[src/rtl/fwd_hazard_scoreboard.sv]
// Hazard-detection and operand-forwarding scoreboard for the rv32 pipeline.
// Keeps a shadow record {valid, rd, is_load} for each post-decode stage,
// resolves rs1/rs2 from the youngest in-flight producer and requests a
// load-use stall while the matching load result is not yet on its stage bus.
module fwd_hazard_scoreboard #(
    parameter int unsigned  XLEN           = 32,
    parameter int unsigned  NSTAGE         = 3,
    parameter int unsigned  LOAD_RDY_STAGE = 1,
    parameter int unsigned  CNT_W          = 16,
    localparam int unsigned SEL_W          = $clog2(NSTAGE + 1)
) (
    input  logic                     clk,
    input  logic                     rst,
    input  logic [31:0]              instr_de,
    input  logic                     valid_de,
    input  logic                     hold,
    input  logic                     flush,
    input  logic [XLEN-1:0]          rs1_rf,
    input  logic [XLEN-1:0]          rs2_rf,
    input  logic [NSTAGE*XLEN-1:0]   stage_data,
    output logic [XLEN-1:0]          data_a_mgr,
    output logic [XLEN-1:0]          data_b_mgr,
    output logic [SEL_W-1:0]         fwd_sel_a,
    output logic [SEL_W-1:0]         fwd_sel_b,
    output logic                     stall,
    output logic [CNT_W-1:0]         stall_cnt
);

    typedef enum logic [6:0] {
        OPC_LUI    = 7'b0110111,
        OPC_AUIPC  = 7'b0010111,
        OPC_JAL    = 7'b1101111,
        OPC_JALR   = 7'b1100111,
        OPC_LOAD   = 7'b0000011,
        OPC_OPIMM  = 7'b0010011,
        OPC_OP     = 7'b0110011,
        OPC_BRANCH = 7'b1100011,
        OPC_STORE  = 7'b0100011
    } opcode_e;

    typedef struct packed {
        logic       valid;
        logic [4:0] rd;
        logic       is_load;
    } entry_t;

    typedef struct packed {
        logic [SEL_W-1:0] sel;
        logic [XLEN-1:0]  data;
        logic             late;
    } fwd_t;

    entry_t           shadow_q [NSTAGE];
    entry_t           shadow_d [NSTAGE];
    logic [CNT_W-1:0] cnt_q, cnt_d;

    logic [4:0] rd_de, rs1_de, rs2_de;
    logic       writes_rd, is_load_de, uses_rs1, uses_rs2;
    fwd_t       fwd_a, fwd_b;
    logic       unused_funct;

    assign rd_de        = instr_de[11:7];
    assign rs1_de       = instr_de[19:15];
    assign rs2_de       = instr_de[24:20];
    assign unused_funct = ^{instr_de[31:25], instr_de[14:12]};

    // Opcode classification of the decode instruction.
    always_comb begin
        writes_rd  = 1'b0;
        is_load_de = 1'b0;
        uses_rs1   = 1'b0;
        uses_rs2   = 1'b0;
        case (instr_de[6:0])
            OPC_LUI, OPC_AUIPC, OPC_JAL: writes_rd = 1'b1;
            OPC_JALR, OPC_OPIMM: begin
                writes_rd = 1'b1;
                uses_rs1  = 1'b1;
            end
            OPC_LOAD: begin
                writes_rd  = 1'b1;
                is_load_de = 1'b1;
                uses_rs1   = 1'b1;
            end
            OPC_OP: begin
                writes_rd = 1'b1;
                uses_rs1  = 1'b1;
                uses_rs2  = 1'b1;
            end
            OPC_BRANCH, OPC_STORE: begin
                uses_rs1 = 1'b1;
                uses_rs2 = 1'b1;
            end
            default: ;
        endcase
    end

    // Scan oldest to youngest so the youngest matching producer overwrites.
    function automatic fwd_t lookup(input logic use_src, input logic [4:0] rs,
                                    input logic [XLEN-1:0] rf);
        fwd_t        r;
        int unsigned s;
        r.sel  = '0;
        r.data = rf;
        r.late = 1'b0;
        if (use_src && rs != 5'd0) begin
            for (int unsigned i = 0; i < NSTAGE; i++) begin
                s = NSTAGE - 1 - i;
                if (shadow_q[s].valid && shadow_q[s].rd == rs) begin
                    r.sel  = SEL_W'(s + 1);
                    r.data = stage_data[s*XLEN +: XLEN];
                    r.late = shadow_q[s].is_load && (s < LOAD_RDY_STAGE);
                end
            end
        end
        return r;
    endfunction

    // Operand resolution and load-use stall request.
    always_comb begin
        fwd_a      = lookup(uses_rs1, rs1_de, rs1_rf);
        fwd_b      = lookup(uses_rs2, rs2_de, rs2_rf);
        fwd_sel_a  = fwd_a.sel;
        fwd_sel_b  = fwd_b.sel;
        data_a_mgr = fwd_a.data;
        data_b_mgr = fwd_b.data;
        stall      = valid_de && !flush && (fwd_a.late || fwd_b.late);
    end

    // Next shadow contents and saturating stall counter.
    always_comb begin
        shadow_d[0].valid   = valid_de && !stall && !flush && writes_rd && (rd_de != 5'd0);
        shadow_d[0].rd      = rd_de;
        shadow_d[0].is_load = is_load_de;
        for (int unsigned s = 1; s < NSTAGE; s++) begin
            shadow_d[s] = shadow_q[s-1];
        end
        cnt_d = cnt_q;
        if (stall && cnt_q != '1) begin
            cnt_d = cnt_q + 1'b1;
        end
    end

    // Shadow shift register and counter; both frozen while hold is high.
    always_ff @(posedge clk or posedge rst) begin
        if (rst) begin
            for (int unsigned s = 0; s < NSTAGE; s++) begin
                shadow_q[s] <= '0;
            end
            cnt_q <= '0;
        end else if (!hold) begin
            for (int unsigned s = 0; s < NSTAGE; s++) begin
                shadow_q[s] <= shadow_d[s];
            end
            cnt_q <= cnt_d;
        end
    end

    assign stall_cnt = cnt_q;

endmodule

[config.mk]
export PLATFORM = asap7
export DESIGN_NAME = fwd_hazard_scoreboard
export DESIGN_NICKNAME = d
export VERILOG_FILES = /design/src/rtl/fwd_hazard_scoreboard.sv
export SDC_FILE = /design/constraint.sdc
export NUM_CORES = 1
export LEC_CHECK = 0
export BUFFER_PORTS_ARGS = -buffer_cell BUFx2_ASAP7_75t_R
export CAP_MARGIN = 20
export CORE_UTILIZATION = 48
export CORNER = WC
export CTS_BUF_LIST = BUFx8_ASAP7_75t_R
export CTS_CLUSTER_DIAMETER = 30
export DETAILED_ROUTE_END_ITERATION = 16
export GPL_TIMING_DRIVEN = 0
export PLACE_DENSITY_LB_ADDON = 0.25
export SYNTH_ARGS = -nofsm -noshare
export SYNTH_HDL_FRONTEND = slang
export SYNTH_SLANG_ARGS = --single-unit
[constraint.sdc]
# times in ps, capacitances in fF
create_clock -name clk -period 650 [get_ports clk]
set_input_delay 32.5 -clock clk [delete_from_list [all_inputs] [get_ports clk]]
set_output_delay 32.5 -clock clk [all_outputs]
set_load 2 [all_outputs]
==> results of run 1 <==
worst max-delay path by stage:
stage                        startpoint                        to  slack, ps
2_1_floorplan  stall_cnt[0]$_DFFE_PP0P_  stall_cnt[1]$_DFFE_PP0P_        156
3_3_place_gp    shadow_d[2]$_DFFE_PP0N_            data_b_mgr[19]         95
3_5_place_dp    shadow_d[2]$_DFFE_PP0N_            data_b_mgr[28]         90
4_1_cts         shadow_d[2]$_DFFE_PP0N_            data_b_mgr[28]         12
5_1_grt         shadow_d[1]$_DFFE_PP0N_            data_b_mgr[16]          2
6_report        shadow_d[3]$_DFFE_PP0N_            data_b_mgr[16]         21
per-stage QoR:
stage | cells | worst slack [ps] | hold slack, ps
detailed placement | 932 | 89.7 | 69.6
global placement | 931 | 95.2 | 68.7
CTS | 944 | 12.4 | 19.0
global route | 946 | 2.19 | 21.6
finish | 946 | 21.4 | 18.9
floorplan | 576 | 156 | 42.4
timing repair:
| action | in CTS | in global routing |
|---|---|---|
| hold endpoints to repair | 20 | 0 |
| hold buffers | 6 | 0 |
| setup buffers | 0 | 2 |
| setup endpoints to repair | 0 | 17 |
power breakdown:
group          internal [mW]  switching [mW]
sequential            0.0399         0.00376
combinational         0.0379          0.0263
clock                 0.0211          0.0175
per-layer routing:
layer	up-vias	GRT usage [%]	wire length, um
M7	-	0	0
M6	0	0	0
M5	0	5.39	185
M4	159	4.66	375
M3	726	29.1	1040
M2	3642	29.8	658
M1	2583	-	-
flip-flops by register name, summed over array words and instances (netlist names):
register,count
shadow_d,13
shadow_q,6
stall_cnt,16
cell families (layout without fill, tap and decap cells):
logic type,Yosys count,in the layout,share of synthesized area (%)
flip-flops,35,35,20.5
XOR/XNOR,36,36,9.25
AO/OA/AOI/OAI,172,172,33.3
other,1,35,0.0675
buffers and inverters,146,432,15.0
AND/OR/NAND/NOR,152,152,21.9
cells in the mapped netlist, drive strengths merged (3+ instances only):
cell / number
AND2: 18
NOR2: 7
AO32: 66
OR4: 10
OR2: 64
BUF: 110
AND5: 3
AND3: 10
AO221: 64
OR3: 10
XNOR2: 17
DFFASRHQN: 35
OR5: 7
AND4: 6
AOI21: 9
AO21: 7
NAND2: 16
XOR2: 19
OA21: 15
INV: 36
OA211: 6
critical path, delay by kind of cell (launching register included):
family,cells,cell delay [ps]
buffers and inverters,3,108
AO/OA/AOI/OAI,2,94
flip-flops,1,119
XOR/XNOR,1,64
AND/OR/NAND/NOR,3,141
area by class of cell:
type / instances / area (um2) / area share, %
Buffer: 110 / 8.15 / 9.03
Clock buffer: 5 / 0.875 / 0.969
Clock inverter: 1 / 0.0875 / 0.0969
Inverter: 36 / 1.59 / 1.76
Multi-Input combinational cell: 360 / 41.7 / 46.2
Sequential cell: 35 / 13.3 / 14.7
Tap cell: 84 / 2.45 / 2.71
Tie cell: 35 / 1.53 / 1.70
Timing Repair Buffer: 280 / 20.6 / 22.8
==> flow_metrics.py, run 1 <==
metrics = {
    "setup_path": {
        "path_max_fanout": 10,
        "crit_type": "flop to primary output",
        "r2r-end": "stall_cnt[3]$_DFFE_PP0P_",
        "start_kind": "flop",
        "cpMaxStageDelayCell": "DFFASRHQNx1",
        "crit_chain": "XOR2x2, AND4x1, AND2x2, NOR2x2, BUFx3, AO221x1, AO32x1, BUFx2, BUFx2",
        "endpoint_kind": "primary output",
        "worstPathRequired_ps": 618,
        "critical_path_arrival_ps": 596,
        "timing.critical_path.mode_cell": "BUFx2",
        "reg2reg_slack_ps": 124,
        "slowest_delay_ps": 119,
        "reg2regPathDepth": 6,
        "r2r-start": "stall_cnt[0]$_DFFE_PP0P_",
    },
    "route": {
        "num_vias": 7110,
        "drc_errors": 0,
        "drt-pass1-iter-count": 4,
        "totalWireLength_um": 2260,
        "vias_per_cell": 7.52,
        "drt_iter0_drc": 326,
        "ant_nets": 0,
        "wire_per_inst_um": 2.39,
    },
    "power_and_ir_drop": {
        "leakage_nw": 1070,
        "p_per_area_nw_per_um2": 1630,
        "peakVddDrop_mv": 0.949,
        "finalPower_mw": 0.147,
    },
    "finish": {
        "most-common-layout-cells": "380 x BUFx2, 66 x AO32x1, 64 x AO221x1, 64 x OR2x2",
        "fin_util_pct": 68.9,
        "nets": 1060,
        "postLayoutCellArea_um2": 90.3,
        "nFillCells": 701,
        "final_common_cell": "BUFx2",
        "areaGrowthSynthToFinish_pct": 39.4,
        "diodes": 0,
        "drive_gt1_share_pct": 60.9,
    },
    "floorplanning": {
        "die-area_um2": 185,
        "core.rowCount": 42,
        "start_util_pct": 49.4,
        "die_w_um": 13.6,
        "coreArea_um2": 131,
        "die_h_um": 13.6,
        "io_pins": 282,
    },
    "sta": {
        "setup_viol": 0,
        "fin_setup_tns_ps": 0,
        "grt_setup_unrepaired": "no",
        "worst_pin_slew_ps": 122,
        "drv_slew": 0,
        "slew_headroom_pct": 61.8,
        "fmax_mhz": 1590,
        "period_share_pct": 96.7,
        "min_period_ps": 629,
        "finalClockSkew_ps": 2.92,
        "hold_viol": 0,
    },
    "worst_hold_path": {
        "hold_path_class": "primary input to asynchronous set/reset pin",
    },
    "yosys": {
        "synth-seq-area-share_pct": 20.5,
        "yosysWarningCount": 1,
        "synth.top_cell.area_share_pct": 20.5,
        "ys_ff_latch": 35,
        "synthFlopType": "DFFASRHQNx1",
        "synth_top_cell_by_area": "DFFASRHQNx1",
        "synth_cell_types": 34,
        "avgSynthCellArea_um2": 0.119,
        "synth.area.top_cells": "DFFASRHQNx1 20%, AO221x1 14%, AO32x1 12%",
        "syn_area_um2": 64.8,
        "synth_cells": 542,
        "synthArstFlopShare_pct": 100,
    },
    "clock_tree": {
        "clockRootBuffer": "BUFx8",
        "cts_buffers": 5,
        "cts.reportedPaths.clkPinSlew_ps": 22,
        "htreeDepth": 2,
        "cts_tree": "built",
        "clock_latency_ps": 67,
        "cts.path.max_buffers": 2,
        "clock-sinks": 35,
        "cts_resized": 0,
    },
    "placement": {
        "dp_hpwl_um": 1850,
        "portBuffers": 271,
        "post_dp_cell_area_um2": 88.7,
        "place_congestion": 0.588,
    },
    "grt": {
        "grt-ovfl-total": 0,
        "grt_pass1_wl_um": 3340,
        "grt_pass1_vias": 6583,
        "grt_max_degree": 21,
        "grt.total_usage_pct": 14.1,
    },
    "run_status": {
        "status": "complete, no violations",
    },
    "job": {
        "maxCapViolations": 0,
    },
}
Power figures use the tool's default switching activity.
==> run 2: changes to the inputs <==
Settings changed: ABC_AREA set to 1, CORE_UTILIZATION 48 to 50.
==> run 2 against run 1 <==
  * Die area increased by 11%
  * First-iteration DRC count decreased by 75%
  * Clock power decreased by 1%
  * Total power decreased by 4.0%
  * Critical endpoint is now data_a_mgr[11]
  * Sequential cell count unchanged
  * Largest cell class unchanged
  * Register-to-register slack improved by 7 ps
  * Area after synthesis increased by 18%
==> flow_metrics.py, run 2 <==
metrics = {
    "sta": {
        "hold_viol": 0,
        "slew_headroom_pct": 63.5,
        "drv_slew": 0,
        "whs_ps": 15.2,
        "grt_setup_unrepaired": "no",
        "setup_viol": 0,
        "fin_setup_tns_ps": 0,
        "finalClockSkew_ps": 3.51,
        "worst_pin_slew_ps": 117,
        "fmax_mhz": 1630,
        "fin_ws_ps": 38.0,
        "period_share_pct": 94.2,
        "min_period_ps": 612,
    },
    "yosys": {
        "ys_top_cells_by_count": "110 x NAND2x1, 68 x INVx1, 65 x AO21x1, 65 x OAI21x1, 53 x NOR2x1",
        "synth_cell_types": 33,
        "synthArstFlopShare_pct": 100,
        "avgSynthCellArea_um2": 0.115,
        "syn_area_um2": 76.5,
        "synth-seq-area-share_pct": 17.3,
        "synth_top_cell_by_area": "DFFASRHQNx1",
        "ys_ff_latch": 35,
        "synthFlopType": "DFFASRHQNx1",
        "yosysMostFrequentCell": "NAND2x1",
        "synth.area.top_cells": "DFFASRHQNx1 17%, NAND2x1 13%, OAI21x1 9.9%",
        "synth.top_cell.area_share_pct": 17.3,
        "synth_cells": 664,
        "yosysWarningCount": 1,
    },
    "clock_tree": {
        "cts_setup_buffers": 0,
        "clock_latency_ps": 67,
        "htreeDepth": 2,
        "cts_buffers": 5,
        "cts.path.max_buffers": 2,
        "clock-sinks": 35,
        "clockRootBuffer": "BUFx8",
        "cts_tree": "built",
        "cts.reportedPaths.clkPinSlew_ps": 22,
    },
    "setup_path": {
        "startpoint": "shadow_d[9]$_DFFE_PP0N_",
        "reg2reg_slack_ps": 131,
        "worstPathRequired_ps": 618,
        "endpoint_kind": "primary output",
        "r2r-start": "shadow_d[9]$_DFFE_PP0N_",
        "crit_type": "flop to primary output",
        "endpoint": "data_a_mgr[11]",
        "path_max_fanout": 10,
        "reg2regPathDepth": 9,
        "critical_path_arrival_ps": 580,
        "r2r-end": "stall_cnt[3]$_DFFE_PP0P_",
        "start_kind": "flop",
    },
    "route": {
        "wire_per_inst_um": 2.09,
        "wl_m3_um": 982,
        "ant_nets": 0,
        "drt_iter0_drc": 82,
        "num_vias": 7170,
        "drt-pass1-iter-count": 4,
        "wl_m2_um": 798,
        "drc_errors": 0,
        "totalWireLength_um": 2240,
        "route.m4.wl_um": 281,
        "vias_per_cell": 6.69,
    },
    "grt": {
        "grt_max_degree": 20,
        "grt-ovfl-total": 0,
        "grt_pass1_wl_um": 3380,
        "grt_pass1_vias": 6638,
        "grt.total_usage_pct": 12.8,
    },
    "placement": {
        "dp_slack_ps": 113,
        "portBuffers": 270,
        "place_inst": 1059,
        "place_congestion": 0.603,
        "dp_hpwl_um": 1890,
    },
    "finish": {
        "drive_gt1_share_pct": 40.1,
        "most-common-layout-cells": "302 x BUFx2, 110 x NAND2x1, 68 x INVx1, 65 x OAI21x1, 65 x AO21x1",
        "fin_cells": 1072,
        "final_common_cell": "BUFx2",
        "areaGrowthSynthToFinish_pct": 33.3,
        "nFillCells": 906,
        "largest_reg_flops": 16,
        "diodes": 0,
        "nets": 1179,
    },
    "run_status": {
        "status": "complete, no violations",
    },
    "power_and_ir_drop": {
        "leakage_nw": 1130,
        "finalPower_mw": 0.142,
        "peakVddDrop_mv": 0.921,
        "p_per_area_nw_per_um2": 1390,
    },
    "job": {
        "maxCapViolations": 0,
    },
    "floorplanning": {
        "start_util_pct": 51.2,
        "die_w_um": 14.4,
        "core.rowCount": 45,
        "die-area_um2": 206,
        "coreArea_um2": 150,
        "io_pins": 282,
        "die_h_um": 14.4,
    },
    "worst_hold_path": {
        "hold_path_class": "primary input to asynchronous set/reset pin",
    },
}
==> run 2: cell count changes after synthesis, sizes merged, moves of 13 or more <==
cell and delta:
AO21 +58, OA21 -13, NAND2 +95, NAND3 +19, OR2 -63, OAI21 +63
AO221 -63, BUF -69, AO32 -66, AOI22 +40, AOI21 +28, NOR2 +52
INV +36, AND3 +21
==> run 2: worst min path at each step <==
stage          depth (start not counted)                        end
5_1_grt                                3  stall_cnt[13]$_DFFE_PP0P_
3_3_place_gp                           2   shadow_d[11]$_DFFE_PP0N_
3_5_place_dp                           2    shadow_d[8]$_DFFE_PP0N_
4_1_cts                                3  stall_cnt[13]$_DFFE_PP0P_
2_1_floorplan                          1   shadow_d[10]$_DFFE_PP0N_
6_report                               3  stall_cnt[13]$_DFFE_PP0P_
==> run 2: cells by family (layout without fill, tap and decap cells) <==
group	count (synthesis)	count (layout)	synth area share, %
simple gates	260	260	33.2
compound gates	213	213	31.6
buf+inv	113	397	8.90
xor+xnor	42	42	8.90
flops	35	35	17.3
other cells	1	35	0.0572
==> run 2: metrics by stage <==
step	cell area [um2]	util, %
after floorplan	78.0	-
after global placement	100	67.1
after detailed placement	101	67.2
after CTS	102	68.2
after global routing	102	68.2
final	102	68.2
==> run 2: layout make-up <==
cell class                 instances  area, um2  share of cell area [%]
tap                               90       2.62                    2.57
tie                               35       1.53                    1.50
timing repair buffer             277       20.4                    20.0
buffer                            41       3.51                    3.45
clock buffer                       5      0.875                   0.858
inverter                          72       3.31                    3.25
sequential                        35       13.3                    13.0
clock inverter                     2      0.117                   0.114
multi-input combinational        515       56.4                    55.3
==> run 2: what timing repair did <==
| item | in CTS | in global routing |
|---|---|---|
| setup endpoints to repair | 0 | 0 |
| resized for setup | 0 | 0 |
| hold buffers | 6 | 0 |
| hold endpoints to repair | 21 | 0 |
==> run 2: worst max-delay path, stage by stage (launching register included) <==
cell and delay [ps]:
DFFASRHQNx1 123, XOR2x2 64, AND3x1 41, NAND2x1 41, INVx1 27, NAND2x1 22
INVx1 22, BUFx2 71, AOI22x1 34, NAND2x1 25, BUFx2 35
==> run 2: power breakdown <==
part           switching, mW  total (mW)  internal, mW
sequential           0.00373      0.0394        0.0356
clock                 0.0169      0.0381        0.0212
combinational         0.0301      0.0642        0.0331
total                 0.0507       0.142        0.0898
==> run 2: layer usage <==
metal | vias up | global-route usage (%)
M2 | 3672 | 28.9
M5 | 2 | 6.31
M3 | 547 | 23.9
M7 | - | 0
M4 | 148 | 3.48
M6 | 0 | 0
M1 | 2801 | -
==> run 3: changes to the inputs <==
Settings changed: CORE_UTILIZATION 50 to 54.
Clock period 650 ps to 760 ps, I/O delays scaled along.
==> run 3 against run 2 <==
  * Register-to-register slack improved by 110 ps
  * First-iteration DRC count is 48% higher
  * Sequential power decreased by 15%
  * Global-route usage up 1.3 points
  * Non-clock buffer count is 1 lower
  * Critical path type unchanged
==> flow_metrics.py, run 3 (synthesized netlist as in run 2, its figures left out) <==
metrics = {
    "grt": {
        "grt-ovfl-total": 0,
        "grt_pass1_wl_um": 3460,
        "grt_pass1_vias": 6744,
        "grt.total_usage_pct": 14.0,
        "grt_max_degree": 21,
    },
    "clock_tree": {
        "cts_buffers": 5,
        "cts.path.max_buffers": 2,
        "cts_setup_buffers": 0,
        "cts_tree": "built",
        "clock_latency_ps": 68,
        "clockRootBuffer": "BUFx8",
        "cts_hold_buf": 2,
        "htreeDepth": 2,
        "cts_resized": 0,
        "cts.reportedPaths.clkPinSlew_ps": 22,
        "clock-sinks": 35,
    },
    "route": {
        "vias_per_cell": 6.92,
        "totalWireLength_um": 2300,
        "drc_errors": 0,
        "drt_iter0_drc": 121,
        "drt-pass1-iter-count": 4,
        "route.m4.wl_um": 331,
        "wl_m3_um": 1070,
        "ant_nets": 0,
        "wire_per_inst_um": 2.15,
        "wl_m2_um": 736,
        "num_vias": 7386,
    },
    "floorplanning": {
        "die-area_um2": 193,
        "coreArea_um2": 137,
        "core.rowCount": 43,
        "die_w_um": 13.9,
        "die_h_um": 13.9,
        "start_util_pct": 55.7,
        "io_pins": 282,
    },
    "finish": {
        "nets": 1178,
        "final_common_cell": "BUFx2",
        "areaGrowthSynthToFinish_pct": 33.5,
        "drive_gt1_share_pct": 40.2,
        "largest_reg_flops": 16,
        "diodes": 0,
        "most-common-layout-cells": "301 x BUFx2, 110 x NAND2x1, 67 x INVx1, 65 x OAI21x1, 65 x AO21x1",
    },
    "sta": {
        "fmax_mhz": 1600,
        "slew_headroom_pct": 62.0,
        "grt_setup_unrepaired": "no",
        "setup_viol": 0,
        "hold_viol": 0,
        "fin_setup_tns_ps": 0,
        "min_period_ps": 623,
        "finalClockSkew_ps": 3.39,
        "worst_pin_slew_ps": 122,
        "period_share_pct": 82.0,
        "drv_slew": 0,
    },
    "setup_path": {
        "crit_type": "flop to primary output",
        "slowest_delay_ps": 108,
        "start_kind": "flop",
        "crit_chain": "XNOR2x2, OR3x1, NOR2x1, NOR2x1, BUFx2, AO21x1, AOI21x1, OAI21x1, BUFx2",
        "critical_path_arrival_ps": 585,
        "cpMaxStageDelayCell": "DFFASRHQNx1",
        "path_max_fanout": 10,
        "endpoint_kind": "primary output",
        "worstPathRequired_ps": 722,
    },
    "power_and_ir_drop": {
        "p_per_area_nw_per_um2": 1260,
        "finalPower_mw": 0.129,
        "leakage_nw": 1140,
        "peakVddDrop_mv": 1.08,
    },
    "job": {
        "maxCapViolations": 0,
    },
    "placement": {
        "place_congestion": 0.642,
        "dp_hpwl_um": 1890,
        "portBuffers": 270,
    },
    "worst_hold_path": {
        "hold_path_class": "primary input to flop",
    },
    "run_status": {
        "status": "complete, no violations",
    },
}
[run 3: cell count changes in the layout (fill, tap and decap cells not counted), sizes merged]
| cell | change |
|---|---|
| BUF | +1 |
| INV | -1 |
[run 3: path summary, 6_finish.rpt]
check / startpoint / to / slack, ps / cells after the start
setup / recovery: shadow_d[1]$_DFFE_PP0N_ / data_b_mgr[16] / 137 / 9
hold / removal: instr_de[10] / shadow_d[11]$_DFFE_PP0N_ / 2 / 2
setup reg to reg: shadow_d[9]$_DFFE_PP0N_ / stall_cnt[6]$_DFFE_PP0P_ / 240 / 9
hold reg to reg: shadow_d[13]$_DFFE_PP0N_ / shadow_d[13]$_DFFE_PP0N_ / 81 / 1
max in group asynchronous: rst / shadow_d[11]$_DFFE_PP0N_ / 649 / 4
min in group asynchronous: rst / stall_cnt[14]$_DFFE_PP0P_ / 22 / 3
[run 3: area by class of cell]
class | instances | area, um2
clock buffers | 7 | 1.22
flip-flops and latches | 35 | 13.3
repair buffers | 276 | 20.3
fillers | 836 | 35.2
inverters | 72 | 3.31
plain buffers | 41 | 3.51
multi-input cells | 515 | 56.4
clock inverters | 1 | 0.0875
well taps | 86 | 2.51
tie cells | 35 | 1.53
[run 3: per-stage QoR]
| step | area, um2 | utilization, % | cells | hold slack [ps] | setup slack, ps |
|---|---|---|---|---|---|
| 6_report | 102 | 74.4 | 1068 | 2.25 | 137 |
| 5_1_grt | 102 | 74.4 | 1068 | 0.0491 | 115 |
| 3_5_place_dp | 100 | 73.2 | 1055 | 74.8 | 211 |
| 3_3_place_gp | 100 | 73.0 | 1054 | 74.3 | 212 |
| 2_1_floorplan | 78.0 | - | 698 | 47.9 | 288 |
| 4_1_cts | 102 | 74.2 | 1065 | 0.0862 | 134 |
[run 3: power by group]
group / leakage (nW) / switching (mW) / internal (mW)
clock: 24.5 / 0.0154 / 0.0249
combinational: 1040 / 0.0259 / 0.0282
sequential: 71.6 / 0.00304 / 0.0304
[run 3: metal layers]
layer / global-route usage, % / up-vias / part of all wire, %
M1: - / 2801 / -
M2: 30.5 / 3805 / 32
M3: 27.9 / 617 / 46
M4: 4.12 / 163 / 14
M5: 5.99 / 0 / 7.0
M6: 0 / 0 / 0
M7: 0 / - / 0
[run 3: worst max-delay path, delay by kind of cell (launching register included)]
kind	cells	cell delay, ps
flip-flops	1	108
AND/OR/NAND/NOR	3	149
buffers and inverters	2	105
XOR/XNOR	1	67
AO/OA/AOI/OAI	3	86
